This run uses the ASAP7 PDK with modified .lib files. The gates' delay, capacitance and power values were changed, so the results differ from those of the original ASAP7. The other PDK files (.lef, .gds, wire RC) are unchanged.

$ cat config.mk
export PLATFORM = asap7
export DESIGN_NAME = cpu_ctrl_sequencer
export DESIGN_NICKNAME = d
export VERILOG_FILES = /design/src/rtl/cpu_pkg.sv /design/src/rtl/cpu_mem_watchdog.sv /design/src/rtl/cpu_ctrl_sequencer.sv
export SDC_FILE = /design/constraint.sdc
export NUM_CORES = 1
export LEC_CHECK = 0
export BC_NLDM_LIB_FILES = /design/modified/asap7sc7p5t_AO_RVT_FF_nldm_211120.lib /design/modified/asap7sc7p5t_INVBUF_RVT_FF_nldm_220122.lib /design/modified/asap7sc7p5t_OA_RVT_FF_nldm_211120.lib /design/modified/asap7sc7p5t_SIMPLE_RVT_FF_nldm_211120.lib /design/modified/asap7sc7p5t_SEQ_RVT_FF_nldm_220123.lib
export BUFFER_PORTS_ARGS = -buffer_cell BUFx2_ASAP7_75t_R
export CAP_MARGIN = 25
export CORE_MARGIN = 1
export CORE_UTILIZATION = 55
export CORNER = BC
export CTS_CLUSTER_SIZE = 20
export DETAILED_ROUTE_END_ITERATION = 10
export GPL_ROUTABILITY_DRIVEN = 0
export HOLD_SLACK_MARGIN = 8.0
export PLACE_DENSITY = 0.89
export RECOVER_POWER = 100
export SYNTH_ARGS = -nofsm -noshare
export SYNTH_HDL_FRONTEND = slang
export SYNTH_SLANG_ARGS = --single-unit
$ cat constraint.sdc
# times in ps, capacitances in fF
create_clock -name clk_in -period 200 [get_ports clk_in]
set_input_delay 10 -clock clk_in [delete_from_list [all_inputs] [get_ports clk_in]]
set_output_delay 10 -clock clk_in [all_outputs]
set_load 0.5 [all_outputs]
$ cat src/rtl/cpu_pkg.sv
// Shared definitions for the accumulator CPU control path: opcodes, ALU and
// accumulator-source codes, and the sequencer state encoding.
package cpu_pkg;

   localparam logic [3:0] OP_NOP = 4'h0;
   localparam logic [3:0] OP_LDA = 4'h1;
   localparam logic [3:0] OP_STA = 4'h2;
   localparam logic [3:0] OP_ADD = 4'h3;
   localparam logic [3:0] OP_SUB = 4'h4;
   localparam logic [3:0] OP_AND = 4'h5;
   localparam logic [3:0] OP_OR  = 4'h6;
   localparam logic [3:0] OP_XOR = 4'h7;
   localparam logic [3:0] OP_JMP = 4'h8;
   localparam logic [3:0] OP_JZ  = 4'h9;
   localparam logic [3:0] OP_JC  = 4'hA;
   localparam logic [3:0] OP_IN  = 4'hB;
   localparam logic [3:0] OP_OUT = 4'hC;
   localparam logic [3:0] OP_LDI = 4'hD;
   localparam logic [3:0] OP_HLT = 4'hF;

   localparam logic [2:0] ALU_ADD = 3'd0;
   localparam logic [2:0] ALU_SUB = 3'd1;
   localparam logic [2:0] ALU_AND = 3'd2;
   localparam logic [2:0] ALU_OR  = 3'd3;
   localparam logic [2:0] ALU_XOR = 3'd4;

   localparam logic [1:0] SRC_ALU = 2'd0;
   localparam logic [1:0] SRC_MEM = 2'd1;
   localparam logic [1:0] SRC_IN  = 2'd2;
   localparam logic [1:0] SRC_IMM = 2'd3;

   typedef enum logic [2:0] {
      S_IDLE   = 3'd0,
      S_FETCH  = 3'd1,
      S_DECODE = 3'd2,
      S_MEM    = 3'd3,
      S_IN     = 3'd4,
      S_HALT   = 3'd5
   } state_t;

   // Memory-operand ALU opcodes (ADD..XOR) share one code space offset by OP_ADD.
   function automatic logic is_alu_op(input logic [3:0] op);
      return (op >= OP_ADD) && (op <= OP_XOR);
   endfunction

   function automatic logic [2:0] alu_code(input logic [3:0] op);
      logic [3:0] d;
      d = op - OP_ADD;
      return d[2:0];
   endfunction

endpackage

$ cat src/rtl/cpu_mem_watchdog.sv
// Counts consecutive cycles a memory request waits without an ack and flags
// expiry on the TIMEOUT-th such cycle.
module cpu_mem_watchdog #(
   parameter int TIMEOUT = 15
) (
   input  logic clk_in,
   input  logic reset,
   input  logic wait_cyc,
   output logic expire
);

   logic [7:0] count;

   // Count only while a request is outstanding; any other cycle restarts it.
   always_ff @(posedge clk_in or posedge reset) begin
      if (reset)
         count <= 8'd0;
      else if (wait_cyc)
         count <= count + 8'd1;
      else
         count <= 8'd0;
   end

   // An ack arriving on the final cycle suppresses expiry because wait_cyc is low.
   assign expire = wait_cyc && (count == 8'(TIMEOUT - 1));

endmodule

$ cat src/rtl/cpu_ctrl_sequencer.sv
// Multicycle fetch/decode/execute sequencer for the 8-bit accumulator CPU.
//
// state    | meaning
// S_IDLE   | one bubble after reset release, no strobes
// S_FETCH  | read instruction at PC; on ack load IR and bump PC
// S_DECODE | act on opcode: immediate/jump/out done here, else dispatch
// S_MEM    | operand access at ir[ADW-1:0]; read or write by opcode
// S_IN     | wait for input register to hold fresh data
// S_HALT   | stopped by HLT or memory timeout; left only by reset
module cpu_ctrl_sequencer
   import cpu_pkg::*;
#(
   parameter int ADW     = 4,
   parameter int TIMEOUT = 15
) (
   input  logic       clk_in,
   input  logic       reset,
   input  logic [7:0] ir,
   input  logic       zero_flag,
   input  logic       carry_flag,
   input  logic       mem_ack,
   input  logic       in_valid,
   output logic       mem_req,
   output logic       mem_we,
   output logic       addr_sel,
   output logic       ir_load,
   output logic       pc_inc,
   output logic       pc_load,
   output logic       acc_load,
   output logic [1:0] acc_src,
   output logic [2:0] alu_op,
   output logic       out_load,
   output logic       in_ack,
   output logic       halted,
   output logic       fault
);

   state_t     state, state_next;
   logic [3:0] op;
   logic       expire;
   logic       unused_operand;

   assign op = ir[7:4];
   // The operand field feeds the datapath address mux, not the sequencer.
   assign unused_operand = ^ir[ADW-1:0];

   cpu_mem_watchdog #(.TIMEOUT(TIMEOUT)) u_watchdog (
      .clk_in   (clk_in),
      .reset    (reset),
      .wait_cyc (mem_req && !mem_ack),
      .expire   (expire)
   );

   // State register.
   always_ff @(posedge clk_in or posedge reset) begin
      if (reset)
         state <= S_IDLE;
      else
         state <= state_next;
   end

   // Halted mirrors the upcoming state; fault latches a timeout until reset.
   always_ff @(posedge clk_in or posedge reset) begin
      if (reset) begin
         halted <= 1'b0;
         fault  <= 1'b0;
      end else begin
         halted <= (state_next == S_HALT);
         fault  <= fault | expire;
      end
   end

   // Next-state selection.
   always_comb begin
      state_next = state;
      case (state)
         S_IDLE:   state_next = S_FETCH;
         S_FETCH: begin
            if (mem_ack)     state_next = S_DECODE;
            else if (expire) state_next = S_HALT;
         end
         S_DECODE: begin
            case (op)
               OP_LDA, OP_STA, OP_ADD, OP_SUB,
               OP_AND, OP_OR, OP_XOR:          state_next = S_MEM;
               OP_IN:                          state_next = S_IN;
               OP_HLT:                         state_next = S_HALT;
               default:                        state_next = S_FETCH;
            endcase
         end
         S_MEM: begin
            if (mem_ack)     state_next = S_FETCH;
            else if (expire) state_next = S_HALT;
         end
         S_IN:     if (in_valid) state_next = S_FETCH;
         S_HALT:   state_next = S_HALT;
         default:  state_next = S_IDLE;
      endcase
   end

   // Strobe decode from state, opcode, flags and handshake inputs.
   always_comb begin
      mem_req  = 1'b0;
      mem_we   = 1'b0;
      addr_sel = 1'b0;
      ir_load  = 1'b0;
      pc_inc   = 1'b0;
      pc_load  = 1'b0;
      acc_load = 1'b0;
      acc_src  = SRC_ALU;
      alu_op   = ALU_ADD;
      out_load = 1'b0;
      in_ack   = 1'b0;
      case (state)
         S_FETCH: begin
            mem_req = 1'b1;
            ir_load = mem_ack;
            pc_inc  = mem_ack;
         end
         S_DECODE: begin
            case (op)
               OP_LDI: begin
                  acc_load = 1'b1;
                  acc_src  = SRC_IMM;
               end
               OP_JMP:  pc_load  = 1'b1;
               OP_JZ:   pc_load  = zero_flag;
               OP_JC:   pc_load  = carry_flag;
               OP_OUT:  out_load = 1'b1;
               default: ;
            endcase
         end
         S_MEM: begin
            mem_req  = 1'b1;
            addr_sel = 1'b1;
            mem_we   = (op == OP_STA);
            if (mem_ack) begin
               if (op == OP_LDA) begin
                  acc_load = 1'b1;
                  acc_src  = SRC_MEM;
               end else if (is_alu_op(op)) begin
                  acc_load = 1'b1;
                  acc_src  = SRC_ALU;
                  alu_op   = alu_code(op);
               end
            end
         end
         S_IN: begin
            if (in_valid) begin
               acc_load = 1'b1;
               acc_src  = SRC_IN;
               in_ack   = 1'b1;
            end
         end
         default: ;
      endcase
   end

endmodule

$ cat asap7_excerpts/config.mk
# Some lines of asap7/config.mk
# A value set with ?= is a default, which the design's own settings replace.
export DONT_USE_CELLS          = *x1p*_ASAP7* *xp*_ASAP7*
export DONT_USE_CELLS          += SDF* ICG*
export IO_PLACER_H             ?= M4
export IO_PLACER_V             ?= M5
export MIN_ROUTING_LAYER       ?= M2
export MIN_CLK_ROUTING_LAYER   ?= M4
export MAX_ROUTING_LAYER       ?= M7
$ cat asap7_excerpts/tech.lef
# Some lines of asap7/lef/asap7_tech_1x_201209.lef
LAYER M1
  TYPE ROUTING ;
  DIRECTION VERTICAL ;
  PITCH 0.036 ;
  WIDTH 0.018 ;
END M1
LAYER M2
  TYPE ROUTING ;
  DIRECTION HORIZONTAL ;
  WIDTH 0.018 ;
  PITCH 0.045 0.036 ;
END M2
LAYER M3
  TYPE ROUTING ;
  DIRECTION VERTICAL ;
  PITCH 0.036 ;
  WIDTH 0.018 ;
END M3
LAYER M4
  TYPE ROUTING ;
  DIRECTION HORIZONTAL ;
  PITCH 0.048 ;
  WIDTH 0.024 ;
END M4
LAYER M5
  TYPE ROUTING ;
  DIRECTION VERTICAL ;
  PITCH 0.048 ;
  WIDTH 0.024 ;
END M5
LAYER M6
  TYPE ROUTING ;
  DIRECTION HORIZONTAL ;
  PITCH 0.064 ;
  WIDTH 0.032 ;
END M6
LAYER M7
  TYPE ROUTING ;
  DIRECTION VERTICAL ;
  PITCH 0.064 ;
  WIDTH 0.032 ;
  TYPE ROUTING ;
  DIRECTION VERTICAL ;
END M7
# Some lines of asap7/lef/asap7sc7p5t_28_R_1x_220121a.lef
SITE asap7sc7p5t
  CLASS CORE ;
  SIZE 0.054 BY 0.270 ;
END asap7sc7p5t
$ cat asap7_excerpts/setRC.tcl
# Some lines of asap7/setRC.tcl
# Resistance in kohm and capacitance in fF, per um of wire. Final timing uses extracted values instead.
set_layer_rc -layer M2 -resistance 4.62311E-02 -capacitance 1.84542E-01
set_layer_rc -layer M3 -resistance 3.63251E-02 -capacitance 1.53955E-01
set_layer_rc -layer M4 -resistance 2.03083E-02 -capacitance 1.89434E-01
set_layer_rc -layer M5 -resistance 1.93005E-02 -capacitance 1.71593E-01
set_layer_rc -layer M6 -resistance 1.18619E-02 -capacitance 1.76146E-01
set_layer_rc -layer M7 -resistance 1.25311E-02 -capacitance 1.47030E-01
set_wire_rc -signal -resistance 3.23151E-02 -capacitance 1.73323E-01
set_wire_rc -clock -resistance 5.13971E-02 -capacitance 1.44549E-01
$ cat asap7_excerpts/modified/cells.lib
/* Modified .lib (not the original ASAP7 values) */
/* Excerpt of the modified library that the flow read. It holds, for a selection of cell families,
   the type with the most total area after synthesis of run 1. Some cells of the worst setup path
   after layout of run 1 are included. Some of that path's arcs have their delay table, with only
   the index points near the path's slews and loads. Where several tables fit an arc's edges, the
   slowest sets its delay; tables that set no delay on this path are left out. The other tables are
   samples, cut to their first index points. All files have the units and conditions of the first.
   Everything else is left out. */
/* /design/modified/asap7sc7p5t_AO_RVT_FF_nldm_211120.lib (modified) */
library (asap7sc7p5t_AO_RVT_FF_nldm_211120) {
  delay_model : table_lookup;
  capacitive_load_unit (1,ff);
  leakage_power_unit : "1pW";
  time_unit : "1ps";
  voltage_unit : "1V";
  nom_voltage : 0.77;
  lu_table_template (delay_template_7x7_x1) {
    variable_1 : input_net_transition;
    variable_2 : total_output_net_capacitance;
  }
  cell (AO21x1_ASAP7_75t_R) {
    area : 0.08748;
    leakage_power () {
      value : 62.3315;
    }
    pin (Y) {
      direction : output;
      function : "(A1 * A2) + (B)";
      timing () {
        related_pin : "A1";
        timing_sense : positive_unate;
        timing_type : combinational;
        cell_rise (delay_template_7x7_x1) {
          index_1 ("10, 20, 40, 80");
          index_2 ("1.44, 2.88");
          values ( \
            "14.3736, 18.1501", \
            "15.7615, 19.5781", \
            "17.6573, 21.5205", \
            "20.3025, 24.2247" \
          );
        }
      }
    }
    pin (A1) {
      direction : input;
      capacitance : 0.74401;
    }
    pin (A2) {
      direction : input;
      capacitance : 0.761008;
    }
    pin (B) {
      direction : input;
      capacitance : 0.761356;
    }
  }
  cell (AO221x1_ASAP7_75t_R) {
    area : 0.1458;
    pin (Y) {
      direction : output;
      function : "(A1 * A2) + (B1 * B2) + (C)";
      timing () {
        related_pin : "B1";
        timing_sense : positive_unate;
        timing_type : combinational;
        when : "(A1 * !A2 * B2 * !C)";
        cell_rise (delay_template_7x7_x1) {
          index_1 ("10, 20, 40");
          index_2 ("0.72, 1.44");
          values ( \
            "17.0109, 19.426", \
            "19.6214, 22.0294", \
            "23.3767, 25.831" \
          );
        }
      }
    }
    pin (A1) {
      direction : input;
      capacitance : 0.629278;
    }
    pin (A2) {
      direction : input;
      capacitance : 0.588254;
    }
    pin (B1) {
      direction : input;
      capacitance : 0.684522;
    }
    pin (B2) {
      direction : input;
      capacitance : 0.645103;
    }
    pin (C) {
      direction : input;
      capacitance : 0.641294;
    }
  }
}
/* /design/modified/asap7sc7p5t_INVBUF_RVT_FF_nldm_220122.lib (modified) */
library (asap7sc7p5t_INVBUF_RVT_FF_nldm_211120) {
  lu_table_template (delay_template_7x7_x1) {
    variable_1 : input_net_transition;
    variable_2 : total_output_net_capacitance;
  }
  cell (BUFx2_ASAP7_75t_R) {
    area : 0.0729;
    leakage_power () {
      value : 46.9684;
    }
    pin (Y) {
      direction : output;
      function : "A";
      timing () {
        related_pin : "A";
        timing_sense : positive_unate;
        timing_type : combinational;
        cell_rise (delay_template_7x7_x1) {
          index_1 ("5, 10, 20");
          index_2 ("1.44, 2.88");
          values ( \
            "8.46978, 9.99623", \
            "9.4875, 11.0101", \
            "11.2911, 12.8041" \
          );
        }
      }
    }
    pin (A) {
      direction : input;
      capacitance : 0.594353;
    }
  }
  cell (INVx1_ASAP7_75t_R) {
    area : 0.04374;
    leakage_power () {
      value : 24.136;
    }
    pin (Y) {
      direction : output;
      function : "!A";
    }
    pin (A) {
      direction : input;
      capacitance : 0.820459;
    }
  }
  cell (INVx3_ASAP7_75t_R) {
    area : 0.0729;
    pin (Y) {
      direction : output;
      function : "!A";
      timing () {
        related_pin : "A";
        timing_sense : negative_unate;
        timing_type : combinational;
        cell_rise (delay_template_7x7_x1) {
          index_1 ("40, 80");
          index_2 ("5.76, 11.52");
          values ( \
            "16.3971, 23.2032", \
            "22.0563, 30.9597" \
          );
        }
      }
    }
    pin (A) {
      direction : input;
      capacitance : 2.35134;
    }
  }
}
/* /design/modified/asap7sc7p5t_OA_RVT_FF_nldm_211120.lib (modified) */
library (asap7sc7p5t_OA_RVT_FF_nldm_211120) {
  lu_table_template (delay_template_7x7_x1) {
    variable_1 : input_net_transition;
    variable_2 : total_output_net_capacitance;
  }
  cell (OA21x2_ASAP7_75t_R) {
    area : 0.10206;
    leakage_power () {
      value : 76.9554;
    }
    pin (Y) {
      direction : output;
      function : "(A1 * B) + (A2 * B)";
      timing () {
        related_pin : "A1";
        timing_sense : positive_unate;
        timing_type : combinational;
        cell_rise (delay_template_7x7_x1) {
          index_1 ("5, 10");
          index_2 ("1.44, 2.88");
          values ( \
            "11.0461, 12.8333", \
            "12.0782, 13.8659" \
          );
        }
      }
    }
    pin (A1) {
      direction : input;
      capacitance : 0.661642;
    }
    pin (A2) {
      direction : input;
      capacitance : 0.693884;
    }
    pin (B) {
      direction : input;
      capacitance : 0.680863;
    }
  }
}
/* /design/modified/asap7sc7p5t_SIMPLE_RVT_FF_nldm_211120.lib (modified) */
library (asap7sc7p5t_SIMPLE_RVT_FF_nldm_250407) {
  lu_table_template (delay_template_7x7) {
    variable_1 : input_net_transition;
    variable_2 : total_output_net_capacitance;
  }
  power_lut_template (power_template_7x7) {
    variable_1 : input_transition_time;
    variable_2 : total_output_net_capacitance;
  }
  cell (AND3x1_ASAP7_75t_R) {
    area : 0.08748;
    cell_leakage_power : 37.3997;
    leakage_power () {
      value : 37.3997;
    }
    pin (Y) {
      direction : output;
      function : "(A * B * C)";
      internal_power () {
        related_pin : "C";
        rise_power (power_template_7x7) {
          index_1 ("5, 10, 20");
          index_2 ("0.72, 1.44, 2.88");
          values ( \
            "0.315049, 0.323604, 0.333929", \
            "0.305759, 0.314222, 0.324579", \
            "0.29714, 0.302676, 0.311902" \
          );
        }
      }
    }
    pin (A) {
      direction : input;
      capacitance : 0.803586;
    }
    pin (B) {
      direction : input;
      capacitance : 0.75331;
    }
    pin (C) {
      direction : input;
      capacitance : 0.793863;
    }
  }
  cell (AND4x1_ASAP7_75t_R) {
    area : 0.10206;
    pin (Y) {
      direction : output;
      function : "(A * B * C * D)";
      timing () {
        related_pin : "C";
        timing_sense : positive_unate;
        timing_type : combinational;
        cell_rise (delay_template_7x7) {
          index_1 ("20, 40");
          index_2 ("1.44, 2.88, 5.76");
          values ( \
            "24.1934, 28.6369, 36.3705", \
            "26.3011, 30.844, 38.6842" \
          );
        }
      }
    }
    pin (A) {
      direction : input;
      capacitance : 0.808836;
    }
    pin (B) {
      direction : input;
      capacitance : 0.755047;
    }
    pin (C) {
      direction : input;
      capacitance : 0.752897;
    }
    pin (D) {
      direction : input;
      capacitance : 0.774969;
    }
  }
  cell (NAND2x1_ASAP7_75t_R) {
    area : 0.08748;
    cell_leakage_power : 38.7021;
    leakage_power () {
      value : 38.7021;
    }
    pin (Y) {
      direction : output;
      function : "(!A) + (!B)";
      timing () {
        related_pin : "A";
        timing_sense : negative_unate;
        timing_type : combinational;
        cell_rise (delay_template_7x7) {
          index_1 ("5, 10");
          index_2 ("0.72, 1.44, 2.88");
          values ( \
            "5.19581, 6.53732, 9.14503", \
            "6.29397, 7.64349, 10.269" \
          );
        }
      }
      internal_power () {
        related_pin : "B";
        rise_power (power_template_7x7) {
          index_1 ("5, 10");
          index_2 ("0.72, 1.44");
          values ( \
            "0.191654, 0.20954", \
            "0.1748, 0.190318" \
          );
        }
      }
    }
    pin (A) {
      direction : input;
      capacitance : 1.44583;
    }
    pin (B) {
      direction : input;
      capacitance : 1.44794;
    }
  }
  cell (NOR2x1_ASAP7_75t_R) {
    area : 0.08748;
    cell_leakage_power : 28.4412;
    leakage_power () {
      value : 28.4412;
    }
    pin (Y) {
      direction : output;
      function : "(!A * !B)";
      timing () {
        related_pin : "A";
        timing_sense : negative_unate;
        timing_type : combinational;
        cell_rise (delay_template_7x7) {
          index_1 ("5, 10");
          index_2 ("0.72, 1.44");
          values ( \
            "4.25595, 5.44087", \
            "5.02041, 6.24315" \
          );
        }
      }
    }
    pin (A) {
      direction : input;
      capacitance : 1.12212;
    }
    pin (B) {
      direction : input;
      capacitance : 1.13732;
    }
  }
  cell (OR2x2_ASAP7_75t_R) {
    area : 0.08748;
    cell_leakage_power : 65.1474;
    leakage_power () {
      value : 65.1474;
    }
    pin (Y) {
      direction : output;
      function : "(A) + (B)";
      timing () {
        related_pin : "A";
        timing_sense : positive_unate;
        timing_type : combinational;
        cell_rise (delay_template_7x7) {
          index_1 ("5, 10, 20");
          index_2 ("1.44, 2.88, 5.76");
          values ( \
            "8.14171, 9.48423, 11.8509", \
            "9.03131, 10.3704, 12.7414", \
            "10.708, 12.047, 14.4118" \
          );
        }
      }
    }
    pin (A) {
      direction : input;
      capacitance : 0.769319;
    }
    pin (B) {
      direction : input;
      capacitance : 0.766536;
    }
  }
  cell (TIEHIx1_ASAP7_75t_R) {
    area : 0.04374;
    cell_leakage_power : 0.380532;
    leakage_power () {
      value : 0.380532;
    }
    pin (H) {
      direction : output;
      function : "1";
    }
  }
  cell (XOR2x2_ASAP7_75t_R) {
    area : 0.16038;
    cell_leakage_power : 107.25;
    leakage_power () {
      value : 107.25;
    }
    pin (Y) {
      direction : output;
      function : "(A * !B) + (!A * B)";
      timing () {
        related_pin : "A";
        timing_sense : non_unate;
        timing_type : combinational;
        cell_rise (delay_template_7x7) {
          index_1 ("5, 10, 20");
          index_2 ("1.44, 2.88");
          values ( \
            "17.1338, 19.0513", \
            "18.2221, 20.1427", \
            "20.1149, 22.0372" \
          );
        }
      }
    }
    pin (A) {
      direction : input;
      capacitance : 1.05558;
    }
    pin (B) {
      direction : input;
      capacitance : 1.14664;
    }
  }
}
/* /design/modified/asap7sc7p5t_SEQ_RVT_FF_nldm_220123.lib (modified) */
library (asap7sc7p5t_SEQ_RVT_FF_nldm_220123) {
  lu_table_template (delay_template_7x7) {
    variable_1 : input_net_transition;
    variable_2 : total_output_net_capacitance;
  }
  power_lut_template (passive_power_template_7x1) {
    variable_1 : input_transition_time;
  }
  cell (DFFASRHQNx1_ASAP7_75t_R) {
    area : 0.37908;
    leakage_power () {
      value : 131.563;
    }
    pin (QN) {
      direction : output;
      function : "IQN";
      timing () {
        related_pin : "CLK";
        timing_sense : non_unate;
        timing_type : rising_edge;
        cell_fall (delay_template_7x7) {
          index_1 ("10, 20");
          index_2 ("2.88, 5.76");
          values ( \
            "47.8116, 57.3457", \
            "50.5881, 60.1227" \
          );
        }
      }
    }
    pin (CLK) {
      direction : input;
      capacitance : 0.52831;
      internal_power () {
        when : "(!D * !RESETN * !SETN * !QN)";
        rise_power (passive_power_template_7x1) {
          index_1 ("5, 10, 20");
          values ( \
            "0.22077, 0.217576, 0.214482" \
          );
        }
      }
    }
    pin (D) {
      direction : input;
      capacitance : 0.6546;
    }
    pin (RESETN) {
      direction : input;
      capacitance : 0.843054;
    }
    pin (SETN) {
      direction : input;
      capacitance : 1.22268;
    }
    ff (IQN,IQNN) {
      clear : "!SETN";
      clocked_on : "CLK";
      next_state : "!D";
      preset : "!RESETN";
    }
  }
}
(results with the modified .lib)
Word-level counts from Yosys, hierarchy flattened
Memories as Yosys holds them, arrays and structs flattened.
Cells that the tools add are included.
Storage, ports and cells
  register bits: 13
  memory bits (read-only): 48
  input port bits: 14
  output and inout port bits: 16
  logic and storage cells: 60
  memories kept: 1
Memories
  (name not given): words 16, bits a word 3, read ports 1, clocked after memory_dff 0, wr ports 0, line cpu_ctrl_sequencer.sv:83  | case (op)
Operators by class
  $add $sub $neg: 2
  magnitude comparators: 2
  eq/ne operators: 14
  multiplexer cells: 30
  bitwise operators: 1
  reduce and logical (&&, ||, !) cells: 6
Operator list (count)
  $mux 3: 8
  $eq 4x4->1 const B: 5
  $pmux 3 s6: 1
  $mux 1: 15
  $eq 3x3->1 const B: 3
  $add 8x1->8 const B: 1
  $eq 8x4->1 const B: 1
  $mux 8: 1
  $eq 3x2->1 const B: 2
  $pmux 1 s3: 2
  $pmux 2 s3: 1
  $eq 4x1->1 const B: 1
  $eq 4x2->1 const B: 1
  $ge 4x2->1 const B: 1
  $le 4x3->1 const B: 1
  $mux 2: 2
  $eq 3x1->1 const B: 1
  $logic_and 1x1->1: 3
  $logic_not 3->1: 1
  $sub 3x2->3 const B: 1
  $reduce_or 2->1: 1
  $logic_not 1->1: 1
  $or 1x1->1: 1

Longest topological paths before layout
Gate-level depths: netlist of run 1.
  depth after elaboration: 9
  depth in mapped cells: 6
  mapped depth without buffers: 5

By module
A second synthesis of run 1 with hierarchy kept.
Unflattened totals
  cell total of the unflattened synthesis: 103
  area, all modules: 13.472 sq um
Modules (own cells, without submodules)
  cpu_ctrl_sequencer: instances 1, cells an instance 64, area each 7.188 sq um, sequential area each 1.895 sq um
  cpu_mem_watchdog: instances 1, cells an instance 39, area each 6.284 sq um, sequential area each 3.033 sq um

Least setup slack after synthesis of run 1
Ideal clock, no wire load.
  path kind: flip-flop to output port
  start: register state[1]
  end: output acc_load
  data arrival time: 131.3 ps
  required time: 190.0 ps
  slack: 58.7 ps
  cell stages (with the launch flop): 5
  buffers on the path: 0
  path through: DFFASRHQNx1 -> INVx3 -> AND5x1 -> AO21x1 -> AO221x1
On the way
  longest elaborated chain between the ends: 2
  elaborated cells on any way between the ends: 4
Ends and longest elaborated chain
  start, declared: line cpu_ctrl_sequencer.sv:38  | state_t state, state_next;
  start signal, assigned: line cpu_ctrl_sequencer.sv:59  | state <= state_next;
  $eq 3x3->1 or $eq 3x2->1 (tied branches): line cpu_ctrl_sequencer.sv:114  | case (state)
  $pmux 1 s3 (*): line cpu_ctrl_sequencer.sv:114
  end, declared: line cpu_ctrl_sequencer.sv:29  | output logic acc_load,
Mark *: on every way between the ends. The rest lies on a longest branch, timed or not.

Worst setup path after layout of run 1
Ends and elaborated chain as after synthesis.

The excerpt's cells in the synthesized netlist of run 1
Cells by type
  DFFASRHQNx1: count 13, area of all instances 4.928 sq um
  AND3x1: count 12, area of all instances 1.050 sq um
  NAND2x1: count 7, area of all instances 0.612 sq um
  XOR2x2: count 3, area of all instances 0.481 sq um
  INVx1: count 10, area of all instances 0.437 sq um
  AND4x1: count 4, area of all instances 0.408 sq um
  AO21x1: count 4, area of all instances 0.350 sq um
  OR2x2: count 4, area of all instances 0.350 sq um
  OA21x2: count 3, area of all instances 0.306 sq um
  BUFx2: count 4, area of all instances 0.292 sq um
  NOR2x1: count 2, area of all instances 0.175 sq um
  AO221x1: count 1, area of all instances 0.146 sq um
  INVx3: count 1, area of all instances 0.073 sq um
  TIEHIx1: count 1, area of all instances 0.044 sq um
  types not in the excerpt (14): count 28, area of all instances 3.164 sq um
  all cells: count 97, area of all instances 12.816 sq um

Slew, load and delay along the final worst setup path of run 1
With extracted wires. A load is pins plus wire; the timer also models wire resistance, so a delay can differ from the table's value at that load.
Launch
  path kind: flip-flop to output port
  clock arrival at the launching flip-flop: 19.5 ps
Arc by arc
  DFFASRHQNx1: pins CLK -> QN, edges rise -> fall, input wire delay 0.0 ps, input transition 11.1 ps, load capacitance 5.60 fF, arc delay 56.9 ps
  INVx3: pins A -> Y, edges fall -> rise, input wire delay 0.3 ps, input transition 40.6 ps, load capacitance 6.58 fF, arc delay 17.2 ps
  AND4x1: pins C -> Y, edges rise -> rise, input wire delay 0.7 ps, input transition 22.2 ps, load capacitance 4.16 fF, arc delay 32.1 ps
  AO21x1: pins A1 -> Y, edges rise -> rise, input wire delay 0.4 ps, input transition 29.0 ps, load capacitance 1.56 fF, arc delay 16.9 ps
  AO221x1: pins B1 -> Y, edges rise -> rise, input wire delay 0.1 ps, input transition 12.0 ps, load capacitance 0.70 fF, arc delay 17.5 ps
  BUFx2: pins A -> Y, edges rise -> rise, input wire delay 0.1 ps, input transition 8.8 ps, load capacitance 0.87 fF, arc delay 8.6 ps
End of the path
  data arrival time: 170.4 ps
  required time: 190.0 ps
  slack: 19.6 ps

(results with the modified .lib)
==> results of run 1 <==
sequential cells by signal, summed over array words and instances (netlist names):
| name | cells |
|---|---|
| fault | 1 |
| halted | 1 |
| state | 3 |
| u_watchdog.count | 8 |
worst max path at each step:
stage | startpoint | endpoint | slack, ps | cells after the start
3_5_place_dp | state[1]$_DFF_PP0_ | acc_load | 44 | 5
2_1_floorplan | state[1]$_DFF_PP0_ | acc_load | 59 | 4
4_1_cts | state[1]$_DFF_PP0_ | acc_load | 20 | 5
5_1_grt | state[1]$_DFF_PP0_ | acc_load | 14 | 5
6_report | state[1]$_DFF_PP0_ | acc_load | 20 | 5
3_3_place_gp | state[1]$_DFF_PP0_ | acc_load | 44 | 5
power groups by stage:
stage	clock, W	sequential (W)	combinational, W
6_report	0.0000464	0.0000814	0.000133
5_1_grt	0.0000502	0.0000828	0.000140
4_1_cts	0.0000474	0.0000815	0.000136
3_5_place_dp	0	0.0000825	0.000135
3_3_place_gp	0	0.0000825	0.000134
2_1_floorplan	0	0.0000737	0.000124
timing repair:
action / in CTS / in global routing
setup buffers: 0 / 0
resized for setup: 0 / 0
hold buffers: 1 / 0
hold endpoints to repair: 13 / 0
final cells by class:
cell class | count | area share [%]
tap | 34 | 6.22
multi-input combinational | 63 | 39.6
sequential | 13 | 30.9
tie | 13 | 3.57
inverter | 13 | 4.48
clock buffer | 4 | 1.83
timing repair buffer | 29 | 13.4
metrics by stage:
| step | area [um^2] | hold slack [ps] | setup WS [ps] | util (%) |
|---|---|---|---|---|
| CTS | 16.0 | 9.65 | 20.0 | 73.3 |
| global placement | 15.6 | 23.4 | 44.2 | 71.7 |
| global route | 15.9 | 10.8 | 13.6 | 73.1 |
| detailed placement | 15.6 | 24.0 | 43.6 | 71.7 |
| finish | 15.9 | 9.56 | 19.6 | 73.1 |
| floorplan | 13.3 | 12.4 | 58.7 | - |
placed cells by master (no fill, tap or decap):
| cell type | instances |
|---|---|
| AND4x1 | 6 |
| INVx4 | 1 |
| OR4x1 | 1 |
| INVx6 | 1 |
| AND5x1 | 2 |
| OAI21x1 | 2 |
| INVx3 | 1 |
| AO32x1 | 1 |
| AO221x1 | 1 |
| AND2x2 | 8 |
| AO21x1 | 4 |
| INVx1 | 10 |
| AO31x2 | 1 |
| NAND2x1 | 7 |
| BUFx2 | 32 |
| OR5x1 | 2 |
| BUFx3 | 1 |
| XOR2x2 | 3 |
| OR3x1 | 3 |
| DFFASRHQNx1 | 13 |
| TIEHIx1 | 13 |
| AND4x2 | 1 |
| NOR2x1 | 2 |
| OR2x2 | 4 |
| AND3x1 | 12 |
| OA21x2 | 3 |
worst max-delay path, stage by stage (launching register included):
cell and delay, ps:
DFFASRHQNx1 57, INVx3 17, AND4x1 32, AO21x1 17
AO221x1 17, BUFx2 9
layer usage:
layer  routed length (um)  vias up
M5                     16        0
M7                      0        -
M2                     73      524
M4                     23       21
M3                    113       72
M6                      0        0
M1                      -      392
kinds of logic after synthesis:
| family | count (synthesis) |
|---|---|
| simple gates | 48 |
| buf+inv | 20 |
| flops | 13 |
| compound gates | 12 |
| xor+xnor | 3 |
| other cells | 1 |
==> results.rst, run 1 <==
.. list-table::
   :header-rows: 1

   * - Metric
     - Value
   * - Total chip power
     - 0.000261 W
   * - #FFs+latches synth
     - 13
   * - Number of fillers in the final layout
     - 134
   * - Number of antenna repair diodes
     - 0
   * - Clock latency at the later pin of the worst-skew pair
     - 20 ps
   * - Max Clock Freq
     - 5540 MHz
   * - Post-detailed-placement half-perimeter wirelength
     - 189 um
   * - GR Layer Usage M4
     - 3.62%
   * - Area taken by flip-flops and latches
     - 4.93 um^2
   * - Multi-input logic area
     - 6.31 um^2
   * - Synth top area share
     - 38.5%
   * - Unrepaired setup endpoints after global routing
     - no
   * - Number of cells in the finished layout apart from fillers
     - 169
   * - Total Wirelength
     - 226 um
   * - Register-to-register setup slack
     - 48 ps
   * - Arrival time reported for the critical path endpoint
     - 170 ps
   * - Post-synth top area cell
     - DFFASRHQNx1
   * - Unique masters post-synth
     - 28
   * - Setup TNS
     - 0 ps
   * - Reg-to-Reg Start
     - state[0]$_DFF_PP0_
   * - Remaining design rule violation count
     - 0
   * - Number of max-capacitance violations reported
     - 0
   * - Mean number of vias per cell
     - 5.97
   * - Outcome
     - complete, no violations
   * - Chip Height
     - 6.83 um
   * - Overall die width
     - 6.83 um
   * - Leading register cell type out of synthesis
     - DFFASRHQNx1
   * - Top cells by area, synth
     - DFFASRHQNx1 38%, AND3x1 8.2%, AND2x2 5.5%
   * - Global routing usage on M2
     - 13.9%
   * - Core region area
     - 21.8 um^2
   * - Number of buffers created by CTS
     - 3
   * - Internal power
     - 0.000126 W
   * - Global-route usage over all layers
     - 6.59%
   * - Die footprint
     - 46.6 um^2
   * - Startpoint class of the critical path
     - flip-flop
   * - Number of global-route vias before repair
     - 966
   * - Ys async rst share
     - 100%
   * - Average wire length per cell after detail routing
     - 1.34 um
   * - Layout cell share with drive strength beyond 1
     - 41.5%
   * - Boundary Pins
     - 30
   * - Clock tree from TritonCTS
     - built
   * - Switching pwr
     - 0.000135 W
   * - Endpoint class of the critical path
     - output pin
   * - Worst clock skew
     - 1.33 ps
   * - Critical path fanouts, max
     - 7
   * - M3 Use GR
     - 13.1%
   * - Maximum number of pins on one net before global-route repair
     - 14
   * - Syn Area/Cell
     - 0.132 um^2
   * - Count of TritonRoute iterations in the first routing pass
     - 2
   * - Required time at the endpoint of the critical path
     - 190 ps
   * - Sw Share
     - 51.6%
   * - Count of nets after finishing
     - 150
   * - Commonest cells in the netlist
     - 13 x DFFASRHQNx1, 12 x AND3x1, 10 x INVx1, 8 x AND2x2, 7 x NAND2x1
   * - Worst max-slew margin expressed relative to the limit
     - 76.7%
   * - Area of the mapped netlist
     - 12.8 um^2
   * - CTS Buffer Depth
     - 2
   * - Pins over their slew limit
     - 0
   * - Overall overflow remaining after global route
     - 0
   * - Area fraction in and, or, nand and nor cells after synthesis
     - 34.9%
   * - Min-Delay Path Class
     - in -> async
   * - CTS sink cnt
     - 13
   * - Sequential element share of the synthesized area
     - 38.5%
   * - Dominant combinational cell family by area after synthesis
     - simple AND/OR/NAND/NOR gates
   * - ANT nets after route
     - 0
   * - Master cell of the clock root buffer
     - BUFx2
   * - Final critical path time including I/O delays and setup
     - 180 ps
   * - Power density normalized to cell area
     - 16,400 nW/um^2
   * - P_leak
     - 5.16 nW
   * - Share of the synthesized netlist area taken by xor and xnor gates
     - 3.75%
   * - Proportion of power drawn by the clock network
     - 17.8%
   * - Number of cell instances on the worst register-to-register path
     - 5
   * - Post-synthesis adder-cell area fraction
     - 0%
   * - Sequential Power Share
     - 31.2%
   * - Global-route wire length before repair
     - 381 um
   * - Placed cell count
     - 164
   * - Terminus of the critical flop-to-flop path
     - halted$_DFF_PP0_
   * - Worst-Margin Slew
     - 74.7 ps
   * - Clock slew at reported path FFs
     - 11 ps
   * - Cells after synthesis
     - 97
   * - Number of rows in the core area
     - 17
   * - IR Drop Worst-Case VDD
     - 8450 uV
   * - Final hold violations
     - 0
   * - Most common cell in the synthesized netlist
     - DFFASRHQNx1
   * - Fraction of the mapped netlist area in compound gates
     - 10.8%
   * - Number of failing setup endpoints in the final timing report
     - 0
   * - Via count of the routed design
     - 1,009
   * - Number of H-tree levels
     - 1
   * - Count of synthesis-stage warnings from yosys
     - 1
   * - Portion of total power attributed to combinational logic
     - 51.0%
   * - Final period utilization
     - 90.2%
   * - IO Port Bufs
     - 25
   * - Number of violations reported at the end of detailed-routing iteration 0
     - 34
   * - Startpoint-to-endpoint class of the critical path
     - reg -> out
   * - Initial core utilization
     - 58.8%
   * - Layout overhead on the synthesized area
     - 24.3%
   * - Most Used Layer, Global Route
     - M2
Power figures use the tool's default switching activity.
==> run 2: changes to the inputs <==
--- a/config.mk
+++ b/config.mk
@@ -8,7 +8,6 @@
 export BC_NLDM_LIB_FILES = /design/modified/asap7sc7p5t_AO_RVT_FF_nldm_211120.lib /design/modified/asap7sc7p5t_INVBUF_RVT_FF_nldm_220122.lib /design/modified/asap7sc7p5t_OA_RVT_FF_nldm_211120.lib /design/modified/asap7sc7p5t_SIMPLE_RVT_FF_nldm_211120.lib /design/modified/asap7sc7p5t_SEQ_RVT_FF_nldm_220123.lib
 export BUFFER_PORTS_ARGS = -buffer_cell BUFx2_ASAP7_75t_R
 export CAP_MARGIN = 25
-export CORE_MARGIN = 1
 export CORE_UTILIZATION = 55
 export CORNER = BC
 export CTS_CLUSTER_SIZE = 20
@@ -17,6 +16,7 @@
 export HOLD_SLACK_MARGIN = 8.0
 export PLACE_DENSITY = 0.89
 export RECOVER_POWER = 100
+export SETUP_SLACK_MARGIN = 40.0
 export SYNTH_ARGS = -nofsm -noshare
 export SYNTH_HDL_FRONTEND = slang
 export SYNTH_SLANG_ARGS = --single-unit
(results with the modified .lib)
==> results.rst, run 2 (synthesis results as in run 1) <==
.. list-table::
   :header-rows: 1

   * - Metric
     - Value
   * - Total chip power
     - 0.000279 W (was 0.000261 W)
   * - Top cell by count, worst path
     - BUFx2
   * - Worst max-slew margin expressed relative to the limit
     - 76.4% (was 76.7%)
   * - Boundary Pins
     - 30 (unchanged)
   * - Final critical path time including I/O delays and setup
     - 166 ps (was 180 ps)
   * - Global-route wire length before repair
     - 402 um (was 381 um)
   * - Required time at the endpoint of the critical path
     - 190 ps (about the same)
   * - Total Wirelength
     - 241 um (was 226 um)
   * - Max Clock Freq
     - 6010 MHz (was 5540 MHz)
   * - Number of antenna repair diodes
     - 0 (unchanged)
   * - Number of rows in the core area
     - 17 (unchanged)
   * - Overall overflow remaining after global route
     - 0 (unchanged)
   * - Outcome
     - complete, no violations (unchanged)
   * - Number of buffers created by CTS
     - 3 (unchanged)
   * - Chip Height
     - 6.83 um (unchanged)
   * - Final period utilization
     - 83.2% (was 90.2%)
   * - Family with the most delay on the worst path
     - flip-flops (unchanged)
   * - P_leak
     - 5.39 nW (was 5.16 nW)
   * - Die footprint
     - 46.6 um^2 (unchanged)
   * - Overall die width
     - 6.83 um (unchanged)
   * - Leading cell types in the layout, fill and taps excluded
     - 35 x BUFx2, 13 x DFFASRHQNx1, 13 x TIEHIx1 (was 32 x BUFx2, 13 x DFFASRHQNx1, 13 x TIEHIx1)
   * - Layout overhead on the synthesized area
     - 28.7% (was 24.3%)
   * - Delay of the slowest critical-path stage
     - 39 ps (was 57 ps)
   * - Core region area
     - 21.8 um^2 (unchanged)
   * - Master cell of the clock root buffer
     - BUFx2 (unchanged)
   * - ANT nets after route
     - 0 (unchanged)
   * - Final hold violations
     - 0 (unchanged)
   * - Most common library cell in the layout ignoring fill and taps
     - BUFx2 (unchanged)
   * - Global-route usage over all layers
     - 6.97% (was 6.59%)
   * - Endpoint class of the critical path
     - output pin (unchanged)
   * - Clock tree from TritonCTS
     - built (unchanged)
   * - Average wire length per cell after detail routing
     - 1.37 um (was 1.34 um)
   * - Number of max-capacitance violations reported
     - 0 (unchanged)
   * - CTS Buffer Depth
     - 2 (unchanged)
   * - Layout cell share with drive strength beyond 1
     - 44.4% (was 41.5%)
   * - Unrepaired setup endpoints after global routing
     - no (unchanged)
   * - Number of global-route vias before repair
     - 1,005 (was 966)
   * - Registers with the highest flip-flop counts
     - u_watchdog.count: 8 flops, state: 3 flops (unchanged)
   * - Initial core utilization
     - 58.8% (unchanged)
   * - Register containing the most flip-flops in the final layout
     - u_watchdog.count (unchanged)
   * - Mean number of vias per cell
     - 5.91 (was 5.97)
   * - Share of the core filled with cells in the final layout
     - 75.6% (was 73.1%)
   * - Power density normalized to cell area
     - 16,900 nW/um^2 (was 16,400 nW/um^2)
   * - Maximum number of pins on one net before global-route repair
     - 14 (unchanged)
   * - CTS sink cnt
     - 13 (unchanged)
   * - Pins over their slew limit
     - 0 (unchanged)
   * - Arrival time reported for the critical path endpoint
     - 156 ps (was 170 ps)
   * - Sequence of cells on the critical path
     - BUFx2 -> AND5x1 -> AO21x1 -> AO221x1 -> BUFx2 (was INVx3 -> AND4x1 -> AO21x1 -> AO221x1 -> BUFx2)
   * - Min-Delay Path Class
     - in -> async (unchanged)
   * - Worst-Margin Slew
     - 75.7 ps (was 74.7 ps)
   * - Critical path fanouts, max
     - 9 (was 7)
   * - Clock latency at the later pin of the worst-skew pair
     - 20 ps (about the same)
   * - Startpoint class of the critical path
     - flip-flop (unchanged)
   * - Clock slew at reported path FFs
     - 11 ps (about the same)
   * - Setup TNS
     - 0 ps (unchanged)
   * - Remaining design rule violation count
     - 0 (unchanged)
   * - Number of violations reported at the end of detailed-routing iteration 0
     - 31 (was 34)
   * - Slowest stage cell, crit path
     - DFFASRHQNx1 (unchanged)
   * - Worst clock skew
     - 1.40 ps (was 1.33 ps)
   * - Placed cell count
     - 164 (unchanged)
   * - Via count of the routed design
     - 1,041 (was 1,009)
   * - Number of H-tree levels
     - 1 (unchanged)
   * - IR Drop Worst-Case VDD
     - 8230 uV (was 8450 uV)
   * - Buffers & Inverters on Critical Path
     - 2 (unchanged)
   * - Number of cells in the finished layout apart from fillers
     - 176 (was 169)
   * - Number of fillers in the final layout
     - 133 (was 134)
   * - Startpoint-to-endpoint class of the critical path
     - reg -> out (unchanged)
   * - Largest register FFs
     - 8 (unchanged)
   * - Count of nets after finishing
     - 157 (was 150)
   * - Number of failing setup endpoints in the final timing report
     - 0 (unchanged)
   * - Worst-case hold slack
     - 9.85 ps (was 9.56 ps)
   * - IO Port Bufs
     - 25 (unchanged)
   * - Count of TritonRoute iterations in the first routing pass
     - 2 (unchanged)
   * - Post-detailed-placement half-perimeter wirelength
     - 189 um (unchanged)
==> run 2: cell count changes in the layout (fill, tap and decap cells not counted) <==
cell and change:
BUFx3 +4, INVx1 +1, BUFx2 +3, AND4x2 +1, INVx3 -1, AND4x1 -1
==> run 2: final timing paths <==
path / end / cells past startpoint / startpoint / slack (ps)
min in group clk_in: state[0]$_DFF_PP0_ / 3 / in_valid / 15
max: acc_load / 5 / state[2]$_DFF_PP0_ / 34
max reg2reg: halted$_DFF_PP0_ / 5 / state[2]$_DFF_PP0_ / 50
min reg2reg: fault$_DFF_PP0_ / 2 / fault$_DFF_PP0_ / 42
max in group asynchronous: u_watchdog.count[1]$_DFF_PP0_ / 3 / reset / 177
min: fault$_DFF_PP0_ / 3 / reset / 10
==> run 2: timing repair <==
item | CTS | global route
hold buffers | 1 | 0
resized for setup | 1 | 1
pin swaps | 2 | 1
setup buffers | 5 | 2
endpoints found under the setup margin | 8 | 5
hold endpoints to repair | 13 | 0
==> run 2: worst min-delay path, stage by stage <==
cell   delay (ps)
BUFx2           7
BUFx2           8
INVx1          30
==> run 2: cell type report <==
| cell class | instances | area, um^2 | share of cell area, % |
|---|---|---|---|
| inverters | 13 | 0.685 | 4.16 |
| repair buffers | 36 | 2.70 | 16.4 |
| tie cells | 13 | 0.569 | 3.45 |
| clock buffers | 4 | 0.292 | 1.77 |
| flip-flops and latches | 13 | 4.93 | 29.9 |
| well taps | 34 | 0.991 | 6.01 |
| multi-input cells | 63 | 6.33 | 38.4 |
==> run 2: stage by stage <==
step	setup WS, ps	cell area [um^2]
2_1_floorplan	58.7	13.3
3_3_place_gp	44.2	15.6
3_5_place_dp	43.6	15.6
4_1_cts	40.8	16.6
5_1_grt	29.6	16.5
6_report	33.7	16.5
==> run 2: where the power goes <==
group | leakage [nW] | switching [W] | internal (W) | total [W]
logic | 4.36 | 0.0000954 | 0.0000667 | 0.000162
clock network | 0.0939 | 0.0000309 | 0.0000155 | 0.0000464
registers | 0.932 | 0.0000139 | 0.0000570 | 0.0000708
==> run 2: layer usage <==
metal	vias up	share of wire [%]	track usage [%]	wire length, um
M3	72	51	13.9	123
M6	0	0	0	0
M1	406	-	-	-
M4	21	10	3.62	25
M7	-	0	0	0
M2	542	32	14.9	76
M5	0	6.6	1.76	16
